**src/rtl/circle_plot_if.sv**
```systemverilog
// Bundle of the command, pixel and circle-core signals around circle_plot.
// Signal names match the block's port list; direction is given by modport.
//
// Handshakes (valid/ready):
//   pixel port : drawing is valid, oe is ready. A pixel (x, y) is transferred on
//                a rising clk edge where drawing=1 and oe=1. While drawing=1 and
//                oe=0, x and y hold steady.
//   command    : start is sampled only while the block is idle. busy=1 means
//                further starts are ignored.
//   core port  : core_valid is valid, core_oe is ready. A (core_xa, core_ya)
//                pair is consumed on the edge where core_oe=1. core_start and
//                core_done are single-cycle pulses.
interface circle_plot_if #(
  parameter int CORDW = 16
);
  logic                    start;
  logic                    oe;
  logic signed [CORDW-1:0] x0;
  logic signed [CORDW-1:0] y0;
  logic signed [CORDW-1:0] r0;
  logic signed [CORDW-1:0] x;
  logic signed [CORDW-1:0] y;
  logic                    drawing;
  logic                    busy;
  logic                    done;
  logic                    core_start;
  logic signed [CORDW-1:0] core_r;
  logic                    core_oe;
  logic signed [CORDW-1:0] core_xa;
  logic signed [CORDW-1:0] core_ya;
  logic                    core_valid;
  logic                    core_done;

  // The plotter's own view.
  modport slave (
    input  start, oe, x0, y0, r0, core_xa, core_ya, core_valid, core_done,
    output x, y, drawing, busy, done, core_start, core_r, core_oe
  );

  // The view of whatever surrounds the plotter (decoder, framebuffer, core).
  modport master (
    output start, oe, x0, y0, r0, core_xa, core_ya, core_valid, core_done,
    input  x, y, drawing, busy, done, core_start, core_r, core_oe
  );
endinterface

```
**src/rtl/circle_plot.sv**
```systemverilog
// Circle plotter: starts the circle core, takes each octant distance pair it
// produces and emits the four mirrored absolute pixels, one per accepted oe.
module circle_plot #(
  parameter int CORDW = 16
) (
  input  logic                clk,
  input  logic                rst_n,
  circle_plot_if.slave        bus,
  output logic [2:0]          state_o
);

  typedef enum logic [2:0] {
    S_IDLE    = 3'd0,
    S_START   = 3'd1,
    S_WAIT    = 3'd2,
    S_PLOT    = 3'd3,
    S_RELEASE = 3'd4,
    S_DONE    = 3'd5
  } state_t;

  state_t                  state_q, state_d;
  logic signed [CORDW-1:0] x0_q, x0_d;
  logic signed [CORDW-1:0] y0_q, y0_d;
  logic signed [CORDW-1:0] r_q,  r_d;
  logic signed [CORDW-1:0] xa_q, xa_d;
  logic signed [CORDW-1:0] ya_q, ya_d;
  logic [1:0]              q_q,  q_d;

  // State and datapath registers; everything clears so x=y=0 out of reset.
  always_ff @(posedge clk or negedge rst_n) begin
    if (!rst_n) begin
      state_q <= S_IDLE;
      x0_q    <= '0;
      y0_q    <= '0;
      r_q     <= '0;
      xa_q    <= '0;
      ya_q    <= '0;
      q_q     <= '0;
    end else begin
      state_q <= state_d;
      x0_q    <= x0_d;
      y0_q    <= y0_d;
      r_q     <= r_d;
      xa_q    <= xa_d;
      ya_q    <= ya_d;
      q_q     <= q_d;
    end
  end

  // Next-state and register-load logic; a start while busy is simply not looked at.
  always_comb begin
    state_d = state_q;
    x0_d    = x0_q;
    y0_d    = y0_q;
    r_d     = r_q;
    xa_d    = xa_q;
    ya_d    = ya_q;
    q_d     = q_q;
    unique case (state_q)
      S_IDLE: begin
        if (bus.start) begin
          x0_d    = bus.x0;
          y0_d    = bus.y0;
          r_d     = bus.r0;
          state_d = S_START;
        end
      end
      S_START: begin
        state_d = S_WAIT;
      end
      S_WAIT: begin
        // A pair takes precedence over done should both ever appear together.
        if (bus.core_valid) begin
          xa_d    = bus.core_xa;
          ya_d    = bus.core_ya;
          q_d     = 2'd0;
          state_d = S_PLOT;
        end else if (bus.core_done) begin
          state_d = S_DONE;
        end
      end
      S_PLOT: begin
        if (bus.oe) begin
          if (q_q == 2'd3) begin
            state_d = S_RELEASE;
          end else begin
            q_d = q_q + 2'd1;
          end
        end
      end
      S_RELEASE: begin
        state_d = S_WAIT;
      end
      S_DONE: begin
        state_d = S_IDLE;
      end
      default: begin
        state_d = S_IDLE;
      end
    endcase
  end

  // Mirror the latched octant distances into the four quadrants around the centre.
  always_comb begin
    bus.x = x0_q - xa_q;
    bus.y = y0_q + ya_q;
    unique case (q_q)
      2'd0: begin
        bus.x = x0_q - xa_q;
        bus.y = y0_q + ya_q;
      end
      2'd1: begin
        bus.x = x0_q - ya_q;
        bus.y = y0_q - xa_q;
      end
      2'd2: begin
        bus.x = x0_q + xa_q;
        bus.y = y0_q - ya_q;
      end
      default: begin
        bus.x = x0_q + ya_q;
        bus.y = y0_q + xa_q;
      end
    endcase
  end

  // Status and core handshake outputs are pure decodes of the registered state.
  assign bus.drawing    = (state_q == S_PLOT);
  assign bus.busy       = (state_q != S_IDLE) && (state_q != S_DONE);
  assign bus.done       = (state_q == S_DONE);
  assign bus.core_start = (state_q == S_START);
  assign bus.core_oe    = (state_q == S_RELEASE);
  assign bus.core_r     = r_q;
  assign state_o        = state_q;

endmodule

```
**src/flat_wrapper.sv**
```systemverilog
// flat-port wrapper written by rule: the top's interface ports become plain ports
module circle_plot_flat 
#(
  parameter int CORDW = 16
)
  (clk, rst_n, state_o, bus_start, bus_oe, bus_x0, bus_y0, bus_r0, bus_core_xa, bus_core_ya, bus_core_valid, bus_core_done, bus_x, bus_y, bus_drawing, bus_busy, bus_done, bus_core_start, bus_core_r, bus_core_oe);
  circle_plot_if #(.CORDW(CORDW)) bus_i ();
  input  logic clk;
  input  logic rst_n;
  output logic [2:0] state_o;
  input wire logic [$bits(bus_i.start)-1:0] bus_start;
  input wire logic [$bits(bus_i.oe)-1:0] bus_oe;
  input wire logic [$bits(bus_i.x0)-1:0] bus_x0;
  input wire logic [$bits(bus_i.y0)-1:0] bus_y0;
  input wire logic [$bits(bus_i.r0)-1:0] bus_r0;
  input wire logic [$bits(bus_i.core_xa)-1:0] bus_core_xa;
  input wire logic [$bits(bus_i.core_ya)-1:0] bus_core_ya;
  input wire logic [$bits(bus_i.core_valid)-1:0] bus_core_valid;
  input wire logic [$bits(bus_i.core_done)-1:0] bus_core_done;
  output wire logic [$bits(bus_i.x)-1:0] bus_x;
  output wire logic [$bits(bus_i.y)-1:0] bus_y;
  output wire logic [$bits(bus_i.drawing)-1:0] bus_drawing;
  output wire logic [$bits(bus_i.busy)-1:0] bus_busy;
  output wire logic [$bits(bus_i.done)-1:0] bus_done;
  output wire logic [$bits(bus_i.core_start)-1:0] bus_core_start;
  output wire logic [$bits(bus_i.core_r)-1:0] bus_core_r;
  output wire logic [$bits(bus_i.core_oe)-1:0] bus_core_oe;
  assign bus_i.start = bus_start;
  assign bus_i.oe = bus_oe;
  assign bus_i.x0 = bus_x0;
  assign bus_i.y0 = bus_y0;
  assign bus_i.r0 = bus_r0;
  assign bus_i.core_xa = bus_core_xa;
  assign bus_i.core_ya = bus_core_ya;
  assign bus_i.core_valid = bus_core_valid;
  assign bus_i.core_done = bus_core_done;
  assign bus_x = bus_i.x;
  assign bus_y = bus_i.y;
  assign bus_drawing = bus_i.drawing;
  assign bus_busy = bus_i.busy;
  assign bus_done = bus_i.done;
  assign bus_core_start = bus_i.core_start;
  assign bus_core_r = bus_i.core_r;
  assign bus_core_oe = bus_i.core_oe;
  circle_plot #(.CORDW(CORDW)) u_core (.clk(clk), .rst_n(rst_n), .bus(bus_i), .state_o(state_o));
endmodule
```
**config.mk**
```make
export PLATFORM = asap7
export DESIGN_NAME = circle_plot_flat
export DESIGN_NICKNAME = d
export VERILOG_FILES = /design/src/rtl/circle_plot_if.sv /design/src/rtl/circle_plot.sv /design/src/flat_wrapper.sv
export SDC_FILE = /design/constraint.sdc
export NUM_CORES = 1
export LEC_CHECK = 0
export BUFFER_PORTS_ARGS = -buffer_cell BUFx4_ASAP7_75t_R
export CORE_ASPECT_RATIO = 1.2
export CORE_MARGIN = 2
export CORE_UTILIZATION = 58
export CORNER = WC
export CTS_BUF_LIST = BUFx2_ASAP7_75t_R
export DETAILED_ROUTE_END_ITERATION = 6
export HOLD_SLACK_MARGIN = 10.0
export PLACE_DENSITY = 0.81
export SLEW_MARGIN = 20
export SYNTH_ARGS = -nofsm -noshare
export SYNTH_HDL_FRONTEND = slang
export SYNTH_SLANG_ARGS = --single-unit
```
**constraint.sdc**
```tcl
# times in ps, capacitances in fF
create_clock -name clk -period 1305 [get_ports clk]
set_input_delay 0 -clock clk [delete_from_list [all_inputs] [get_ports clk]]
set_output_delay 0 -clock clk [all_outputs]
set_load 0.5 [all_outputs]
```
==> out/qor.yml, run 1 <==
clock_network:
  post-cts-setup-buffer-count: 0
  clock_path_buffers: 2
  cts_max_level: 3
  cts_tree: "done"
  postCtsResizedCells: 0
  clock-sinks: 85
  cts-buffers-inserted: 9
  cts-root-buf: "BUFx2"
  clk_latency_ps: 109
  cts.clk_slew.worst_paths_ps: 80
critical_path:
  crit_slowest_cell: "BUFx2"
  cp_top_family: "buffers and inverters"
  cp_cell_sequence: "BUFx5, INVx2, BUFx2, AND3x1, OR4x1, AO21x1, XNOR2x1, OR5x1, AO211x2, AO21x1, OR4x1, AND3x2, BUFx4"
  path_buf_inv: 4
  required_ps: 1305
  cp_max_fo: 71
  start_kind: "register"
  critPathCaptureType: "primary output"
  path_class: "register to primary output"
  slowest_delay_ps: 106
  crit_arrival_ps: 1039
sta:
  slew_viol_final: 0
  setup_ws_ps: 266
  tns_ps: 0
  tightest_slew_ps: 251
  fin_worst_skew_ps: 12.2
  hold_viol_final: 0
  finalCritPeriodShare_pct: 79.6
  slew_headroom_pct: 21.6
  max_freq_mhz: 963
  min_period_ps: 1039
  setup_viol: 0
  rsz0062_at_grt: "false"
synth:
  synthCells: 871
  synth_common_cells: "123 x AO21x1, 104 x NOR2x1, 85 x DFFASRHQNx1"
  synth_top_area_share_pct: 28.7
  ys_types: 49
  yosysMostFrequentCell: "AO21x1"
  synthTopCellsByArea: "DFFASRHQNx1 29%, AO21x1 9.6%, NOR2x1 8.1%, XNOR2x2 6.4%, NAND2x1 3.1%"
  synth_top_area_cell: "DFFASRHQNx1"
  synth_flop_cell: "DFFASRHQNx1"
  synthArstFlopShare_pct: 100
  ys_warn_count: 1
  ys_ff_latch: 85
  syn_area_um2: 112
  seq_area_frac_synth_pct: 28.7
  synth.avg_cell_area_um2: 0.129
hold_path:
  hold_path_class: "input port to register"
final_layout:
  ff_latch_area_um2: 32.2
  num_antenna_cells: 0
  multiInputGateArea_um2: 71.6
  layout-drive-gt1-share_pct: 51.0
  area_delta_synth_final_pct: 38.9
  nets: 1480
  fill_cells: 804
routing:
  wl_per_cell_um: 1.98
  first_pass_iters: 4
  vias_per_cell: 6.84
  drc: 0
  vias: 10300
  drt-total-wl_mm: 2.98
  drt_iter0_markers: 339
  antenna_left: 0
grt:
  grt_pass1_wl_mm: 4.30
  grt_usage_pct: 9.96
  gr-total-overflow: 0
  grt_pass1_vias: 8788
  grt_max_degree: 73
die:
  die_h_um: 19.2
  die-area_um2: 321
  die_w_um: 16.7
  pin_count: 142
  core_um2: 188
  start_util_pct: 59.7
  rows: 55
outcome:
  outcome: "finished clean"
placement:
  hpwl_mm: 1.88
  io_buffers: 141
  place_ws_ps: 429
  gp_congestion: 0.581
flow_run:
  max_cap_viol_count: 0
==> layout make-up <==
type,instances,share of cell area [%]
clock buffers,9,0.421
clock inverters,7,0.721
inverters,64,1.83
multi-input cells,658,46.0
flip-flops and latches,85,20.7
well taps,110,2.06
tie cells,85,2.39
repair buffers,489,25.9
==> worst paths after layout <==
path	startpoint	end	slack, ps	cells after the start
hold / removal	bus_r0[1]	u_core.bus.core_r[1]$_DFFE_PN0P_	20	6
setup reg to reg	u_core.state_o[0]$_DFFE_PN0P_	u_core.x0_q[10]$_DFFE_PN0P_	709	6
setup / recovery	u_core.q_q[0]$_DFFE_PN0P_	bus_y[12]	266	13
max in group asynchronous	rst_n	u_core.xa_q[15]$_DFFE_PN0P_	1173	7
hold reg to reg	u_core.bus.core_r[1]$_DFFE_PN0P_	u_core.bus.core_r[1]$_DFFE_PN0P_	138	3
min in group asynchronous	rst_n	u_core.x0_q[14]$_DFFE_PN0P_	20	7
==> kinds of logic after synthesis <==
family,count (synthesis),synth area share [%]
simple gates,316,26.2
xor+xnor,68,9.81
other cells,1,0.0390
flops,85,28.7
buf+inv,127,7.34
fa+ha+maj,19,2.35
compound gates,255,25.5
==> repair_timing <==
action,in CTS,in global routing
setup endpoints to repair,0,0
hold buffers,234,105
endpoints found under the hold margin,145,170
==> worst register-to-register path: cells and delay by family (launching register included) <==
kind            cells  stage delay [ps]
simple gates        3              271
compound gates      1               42
buf+inv             2              128
flops               1              158
==> metrics by stage <==
stage | utilization, % | hold slack [ps] | instance area, um^2 | cells
floorplan | - | -28.2 | 116 | 955
global placement | 68.5 | 48.1 | 129 | 1150
detailed placement | 68.5 | 48.4 | 129 | 1150
CTS | 78.6 | -79.8 | 147 | 1400
global route | 83.0 | 11.8 | 156 | 1507
finish | 83.0 | 19.9 | 156 | 1507
==> layout by cell type, fill, tap and decap left out, types with 5 or more instances in the layout <==
master       synthesis  routed
XNOR2x2             45      45
AND3x1              39      39
OAI21x1             19      19
DFFASRHQNx1         85      85
OA21x2              28      28
NOR3x1               5       5
BUFx4                0     141
OR3x1               28      28
AND2x2              39      39
BUFx2               43     353
NOR2x1             104     104
MAJx2               17      17
AO32x1               6       6
INVx1               62      62
AO21x1             123     123
XNOR2x1              5       5
AND4x1              13      13
XOR2x2              17      17
TIEHIx1              1      85
AO221x1             11      11
OA211x2             18      18
AND5x1               6       6
NAND2x1             40      40
OR2x2               18      18
OR4x1               13      13
AO31x2               5       5
AOI21x1             13      13
AOI211x1            10      10
==> sequential cells by signal (all words and copies together) (netlist names) <==
signal and cells:
u_core.bus.core_r 16, u_core.x0_q 16, u_core.ya_q 16, u_core.state_o 3, u_core.y0_q 16, u_core.xa_q 16
u_core.q_q 2
==> per-layer routing <==
| layer | wire, um | part of all wire (%) | track usage, % |
|---|---|---|---|
| M2 | 970 | 33 | 21.6 |
| M7 | 0 | 0 | 0 |
| M4 | 282 | 9.5 | 2.41 |
| M5 | 126 | 4.2 | 2.88 |
| M3 | 1600 | 54 | 21.3 |
| M6 | 0 | 0 | 0 |
Power of run 1 is left out: the tool's default activity adds up to more than one toggle a clock period on the data nets, which glitch-free logic cannot reach.
==> run 2: changes to the inputs <==
CORE_UTILIZATION = 54   (was 58)
PLACE_DENSITY = 0.79   (was 0.81)
clock period = 835 ps   (was 1305 ps; I/O delays follow)
==> run 2 against run 1 <==
Final area rose by 6.7%. Critical endpoint is now bus_x[10]. Count of clock-buffer cells in the layout did not move. Worst setup slack got worse by 270 ps. Die area increased by 5.7%. The run now ends with negative setup slack unresolved. Hold slack got worse by 4.6 ps. First-iteration DRC count shrank 4.1%. Via count up 8.1%. Cell count rose by 8.0%.
==> out/qor.yml, run 2 (synthesis results as in run 1) <==
routing:
  drc: 0  # unchanged
  wl_per_cell_um: 2.02  # +2.2%
  vias: 11100  # +8.1%
  first_pass_iters: 7  # +3
  antenna_left: 0  # unchanged
  drt_iter0_markers: 325  # -4.1%
  drt-total-wl_mm: 3.29  # +10%
  vias_per_cell: 6.84  # about the same
clock_network:
  clk_latency_ps: 113  # +4 ps
  clock_path_buffers: 2  # unchanged
  clock-sinks: 85  # unchanged
  cts-root-buf: "BUFx2"
  cts.clk_slew.worst_paths_ps: 83  # +3 ps
  cts-buffers-inserted: 9  # unchanged
  cts_tree: "done"
  cts_max_level: 3  # unchanged
critical_path:
  start_kind: "register"
  reg2reg_slack_ps: 268  # -442 ps
  cp_max_fo: 6  # -92%
  path_class: "register to primary output"
  crit_arrival_ps: 837  # -201 ps
  required_ps: 835  # -470 ps
  critPathCaptureType: "primary output"
placement:
  io_buffers: 141  # unchanged
  place_ws_ps: 97.3  # -332 ps
  gp_congestion: 0.551  # -5.2%
  hpwl_mm: 1.94  # +3.2%
sta:
  setup_viol: 2  # +2
  fin_worst_skew_ps: 14.2  # +2.02 ps
  slew_viol_final: 0  # unchanged
  setup_ws_ps: -2.36  # -269 ps
  slew_headroom_pct: 39.6  # +18 points
  max_freq_mhz: 1190
  finalCritPeriodShare_pct: 100
  tightest_slew_ps: 193  # -57.4 ps
  rsz0062_at_grt: "true"
  min_period_ps: 837
  hold_viol_final: 0  # unchanged
grt:
  grt_usage_pct: 9.80  # -0.16 points
  gr-total-overflow: 0  # unchanged
  grt_max_degree: 67  # -8.2%
  grt_pass1_vias: 9094  # +3.5%
  grt_pass1_wl_mm: 4.45  # +3.5%
final_layout:
  mostFrequentLayoutCells: "441 x BUFx2, 140 x BUFx4, 122 x AO21x1, 103 x NOR2x1"
  nets: 1597  # +7.9%
  final_common_cell: "BUFx2"
  layout-drive-gt1-share_pct: 55.5  # +4.5 points
  area_delta_synth_final_pct: 48.2
  num_antenna_cells: 0  # unchanged
hold_path:
  hold_path_class: "input port to register"
outcome:
  violations: "negative setup slack"
  outcome: "finished with violations"
die:
  die_h_um: 19.8  # +2.9%
  start_util_pct: 55.7  # -4.0 points
  rows: 57  # +3.6%
  pin_count: 142  # unchanged
  core_um2: 201  # +7.2%
  die-area_um2: 339  # +5.7%
  die_w_um: 17.2  # +2.8%
flow_run:
  max_cap_viol_count: 0  # unchanged
[run 2: what timing repair did]
item | CTS | global route
setup buffers | 18 | 49
endpoints found under the hold margin | 147 | 170
pin swaps | 3 | 24
endpoints found under the setup margin | 11 | 11
hold buffers | 242 | 134
gates cloned | 4 | 3
[run 2: final cells by class]
| cell class | count | area, um^2 |
|---|---|---|
| clock inverter | 7 | 1.41 |
| fill | 806 | 35.0 |
| timing repair buffer | 603 | 49.5 |
| inverter | 64 | 2.97 |
| multi-input combinational | 659 | 72.2 |
| sequential | 85 | 32.2 |
| tie | 85 | 3.72 |
| tap | 114 | 3.32 |
| clock buffer | 9 | 0.656 |
| timing repair inverter | 2 | 0.131 |
[run 2: through the flow]
stage	std cells	setup TNS (ps)	utilization (%)	hold slack (ps)	cell area [um^2]
2_1_floorplan	955	0	-	-28.2	116
5_1_grt	1628	-96.7	82.6	8.31	166
4_1_cts	1443	-0.289	75.3	-80.6	152
6_report	1628	-4.32	82.6	15.3	166
3_5_place_dp	1163	0	64.4	48.5	130
3_3_place_gp	1163	0	64.4	48.2	130
[run 2: critical path, stage by stage (launching register included)]
cell,delay [ps]
DFFASRHQNx1,119
BUFx3,44
BUFx12f,29
AND3x1,28
OR3x1,51
AND2x2,39
FAx1,58
AO21x1,44
AO32x1,44
OAI21x1,19
AO221x1,54
AO22x2,49
AND3x4,39
BUFx3,27
XNOR2x2,38
BUFx4,39
[run 2: worst paths after layout]
path                       cells past startpoint                          start                                end
max                                           15      u_core.q_q[1]$_DFFE_PN0P_                          bus_x[10]
min                                            6                      bus_r0[1]   u_core.bus.core_r[1]$_DFFE_PN0P_
max reg2reg                                    6  u_core.state_o[0]$_DFFE_PN0P_         u_core.y0_q[5]$_DFFE_PN0P_
min reg2reg                                    3     u_core.x0_q[9]$_DFFE_PN0P_         u_core.x0_q[9]$_DFFE_PN0P_
max in group asynchronous                      8                          rst_n        u_core.x0_q[12]$_DFFE_PN0P_
min in group asynchronous                      7                          rst_n  u_core.bus.core_r[15]$_DFFE_PN0P_
[run 2: per-layer routing]
| metal | wire [um] | up-vias | track usage (%) |
|---|---|---|---|
| M7 | 0 | - | 0 |
| M6 | 0 | 0 | 0 |
| M5 | 139 | 2 | 2.99 |
| M4 | 372 | 127 | 2.20 |
| M3 | 1720 | 895 | 21.0 |
| M2 | 1060 | 5912 | 21.3 |
| M1 | - | 4202 | - |
Power of run 2 is left out for the same reason.
==> run 3: changes to the inputs <==
ABC_AREA = 1   (was unset)
CAP_MARGIN = 20   (was unset)
CORE_ASPECT_RATIO = 0.8   (was 1.2)
PLACE_DENSITY = 0.78   (was 0.79)
==> run 3 against run 2 <==
The flow now finishes without violations. Utilization shrank 3.7 points. Clock skew shrank 1.9 ps. Critical path depth shrank 2. Via count shrank 0.53%. Register-to-register slack gained 40 ps. Synthesized cell count grew 15%. Global-route usage shrank 0.057 points.
==> out/qor.yml, run 3 <==
sta:
  slew_viol_final: 0  # unchanged
  finalCritPeriodShare_pct: 96.4  # -3.9 points
  min_period_ps: 805  # -32.6 ps
  max_freq_mhz: 1240  # +4.1%
  fin_worst_skew_ps: 12.3  # -1.86 ps
  setup_ws_ps: 30.3  # +32.6 ps
  slew_headroom_pct: 23.9  # -16 points
  setup_viol: 0  # -2
  tightest_slew_ps: 244  # +50.2 ps
  tns_ps: 0  # +4.32 ps
  hold_viol_final: 0  # unchanged
synth:
  yosysMostFrequentCell: "INVx1"
  syn_area_um2: 123  # +9.7%
  synth_top_area_share_pct: 26.2  # -2.5 points
  ys_warn_count: 1  # unchanged
  ys_types: 38  # -22%
  synth_common_cells: "146 x INVx1, 138 x NAND2x1, 100 x NOR2x1"
  synth_top_area_cell: "DFFASRHQNx1"
  synth_flop_cell: "DFFASRHQNx1"
  synthCells: 1002  # +15%
  seq_area_frac_synth_pct: 26.2  # -2.5 points
  synth.avg_cell_area_um2: 0.123  # -4.7%
  synthTopCellsByArea: "DFFASRHQNx1 26%, NAND2x1 9.8%, OAI21x1 7.3%, NOR2x1 7.1%, AOI21x1 6.8%"
  synthArstFlopShare_pct: 100  # unchanged
  ys_ff_latch: 85  # unchanged
final_layout:
  finalCoreUtilization_pct: 78.9  # -3.7 points
  final_area_um2: 175  # +5.5%
  layout-drive-gt1-share_pct: 48.5  # -7.0 points
  final_common_cell: "BUFx2"
  num_antenna_cells: 0  # unchanged
  area_delta_synth_final_pct: 42.6
  fill_cells: 1003  # +24%
  nets: 1732  # +8.5%
  mostFrequentLayoutCells: "451 x BUFx2, 146 x INVx1, 141 x BUFx4, 138 x NAND2x1, 100 x NOR2x1"
routing:
  drt-total-wl_mm: 3.28  # -0.46%
  vias: 11100  # -0.53%
  first_pass_iters: 6  # -1
  drt_iter0_markers: 168  # -48%
  wl_per_cell_um: 1.88  # -7.2%
  antenna_left: 0  # unchanged
  drc: 0  # unchanged
  vias_per_cell: 6.34  # -7.3%
die:
  rows: 49  # -14%
  die_w_um: 20.9  # +22%
  pin_count: 142  # unchanged
  die-area_um2: 365  # +7.6%
  start_util_pct: 55.3  # -0.40 points
  core_um2: 222  # +10%
  die_h_um: 17.5  # -12%
grt:
  grt_pass1_vias: 9670  # +6.3%
  gr-total-overflow: 0  # unchanged
  grt_usage_pct: 9.74  # -0.057 points
  grt_pass1_wl_mm: 4.64  # +4.3%
  grt_max_degree: 66  # -1.5%
clock_network:
  cts.clk_slew.worst_paths_ps: 76  # -7 ps
  cts_max_level: 3  # unchanged
  cts-root-buf: "BUFx2"
  clock-sinks: 85  # unchanged
  cts_tree: "done"
  clock_path_buffers: 2  # unchanged
  cts-buffers-inserted: 9  # unchanged
  clk_latency_ps: 114  # about the same
critical_path:
  crit_arrival_ps: 805  # -33 ps
  critPathCaptureType: "primary output"
  start_kind: "register"
  slowest_delay_ps: 149  # +30 ps
  path_class: "register to primary output"
  path_buf_inv: 2  # -2
  required_ps: 835  # about the same
  cp_common_cell: "XOR2x2"
  cp_cell_sequence: "NAND2x2, NOR2x2, BUFx2, XOR2x2, NAND2x1, AND3x1, XOR2x2, AO21x1, NAND2x1, OAI21x1, AOI21x1, XOR2x2, BUFx4"
  cp_top_family: "simple AND/OR/NAND/NOR gates"
  cp_max_fo: 6  # unchanged
  crit_slowest_cell: "DFFASRHQNx1"
placement:
  hpwl_mm: 2.11  # +8.5%
  io_buffers: 141  # unchanged
  gp_congestion: 0.559  # +1.5%
  place_area_um2: 141  # +8.8%
  place_ws_ps: 119  # +21.3 ps
flow_run:
  max_cap_viol_count: 0  # unchanged
outcome:
  outcome: "finished clean"
hold_path:
  hold_path_class: "input port to register"
-- run 3: cell count changes after synthesis, moves of 30 or more --
cell	previous run	this run
AOI21x1	13	72
NAND3x1	4	35
OA21x2	28	63
XOR2x2	17	47
XNOR2x2	45	6
INVx1	62	146
OAI21x1	19	77
AO21x1	123	50
NAND2x1	40	138
-- run 3: worst register-to-register path, delay by kind of cell (launching register included) --
family / cells / stage delay (ps)
and+or+nand+nor: 2 / 156
buffers and inverters: 2 / 134
DFF: 1 / 136
AOI/OAI and AO/OA: 1 / 75
-- run 3: layout make-up --
cell class / count / area (um^2) / share of cell area, %
multi-input cells: 710 / 79.5 / 45.3
tie cells: 85 / 3.72 / 2.12
repair buffers: 591 / 47.5 / 27.1
clock inverters: 7 / 1.41 / 0.807
inverters: 162 / 7.38 / 4.21
flip-flops and latches: 85 / 32.2 / 18.4
clock buffers: 9 / 0.656 / 0.374
well taps: 98 / 2.86 / 1.63
-- run 3: what timing repair did --
item | in CTS | in global routing
setup buffers | 6 | 28
hold endpoints to repair | 140 | 116
hold buffers | 263 | 144
endpoints found under the setup margin | 11 | 14
pin swaps | 0 | 5
-- run 3: worst paths after layout --
check                                         startpoint                          endpoint  slack, ps  cells after the start
max reg2reg                u_core.state_o[2]$_DFFE_PN0P_       u_core.x0_q[15]$_DFFE_PN0P_        307                      5
min in group asynchronous                          rst_n       u_core.x0_q[10]$_DFFE_PN0P_         33                      7
min                                      bus_core_ya[15]       u_core.ya_q[15]$_DFFE_PN0P_         24                      6
max                           u_core.ya_q[0]$_DFFE_PN0P_                         bus_y[12]         30                     13
min reg2reg                   u_core.y0_q[1]$_DFFE_PN0P_        u_core.y0_q[1]$_DFFE_PN0P_        128                      3
max in group asynchronous                          rst_n  u_core.bus.core_r[0]$_DFFE_PN0P_        707                      8
-- run 3: per-stage QoR --
step	instances	hold WS (ps)
finish	1747	23.9
global route	1747	9.96
CTS	1575	-15.9
detailed placement	1290	48.6
global placement	1290	48.3
floorplan	1086	-28.2
-- run 3: routing by layer --
metal / GRT usage, % / wire [um] / up-vias
M1: - / - / 4367
M2: 20.3 / 1090 / 5954
M3: 20.8 / 1760 / 652
M4: 3.52 / 327 / 106
M5: 2.54 / 105 / 0
M6: 0 / 0 / 0
M7: 0 / 0 / -
-- run 3: logic make-up (layout without fill, tap and decap cells) --
kind of cell,count (synthesis),count (layout),share of synthesized area (%)
xor+xnor,58,58,7.63
flops,85,85,26.2
fa+ha+maj,4,4,0.546
simple gates,366,366,31.3
compound gates,282,282,25.2
other cells,1,85,0.0356
buf+inv,206,769,9.11
Power of run 3 is left out for the same reason.
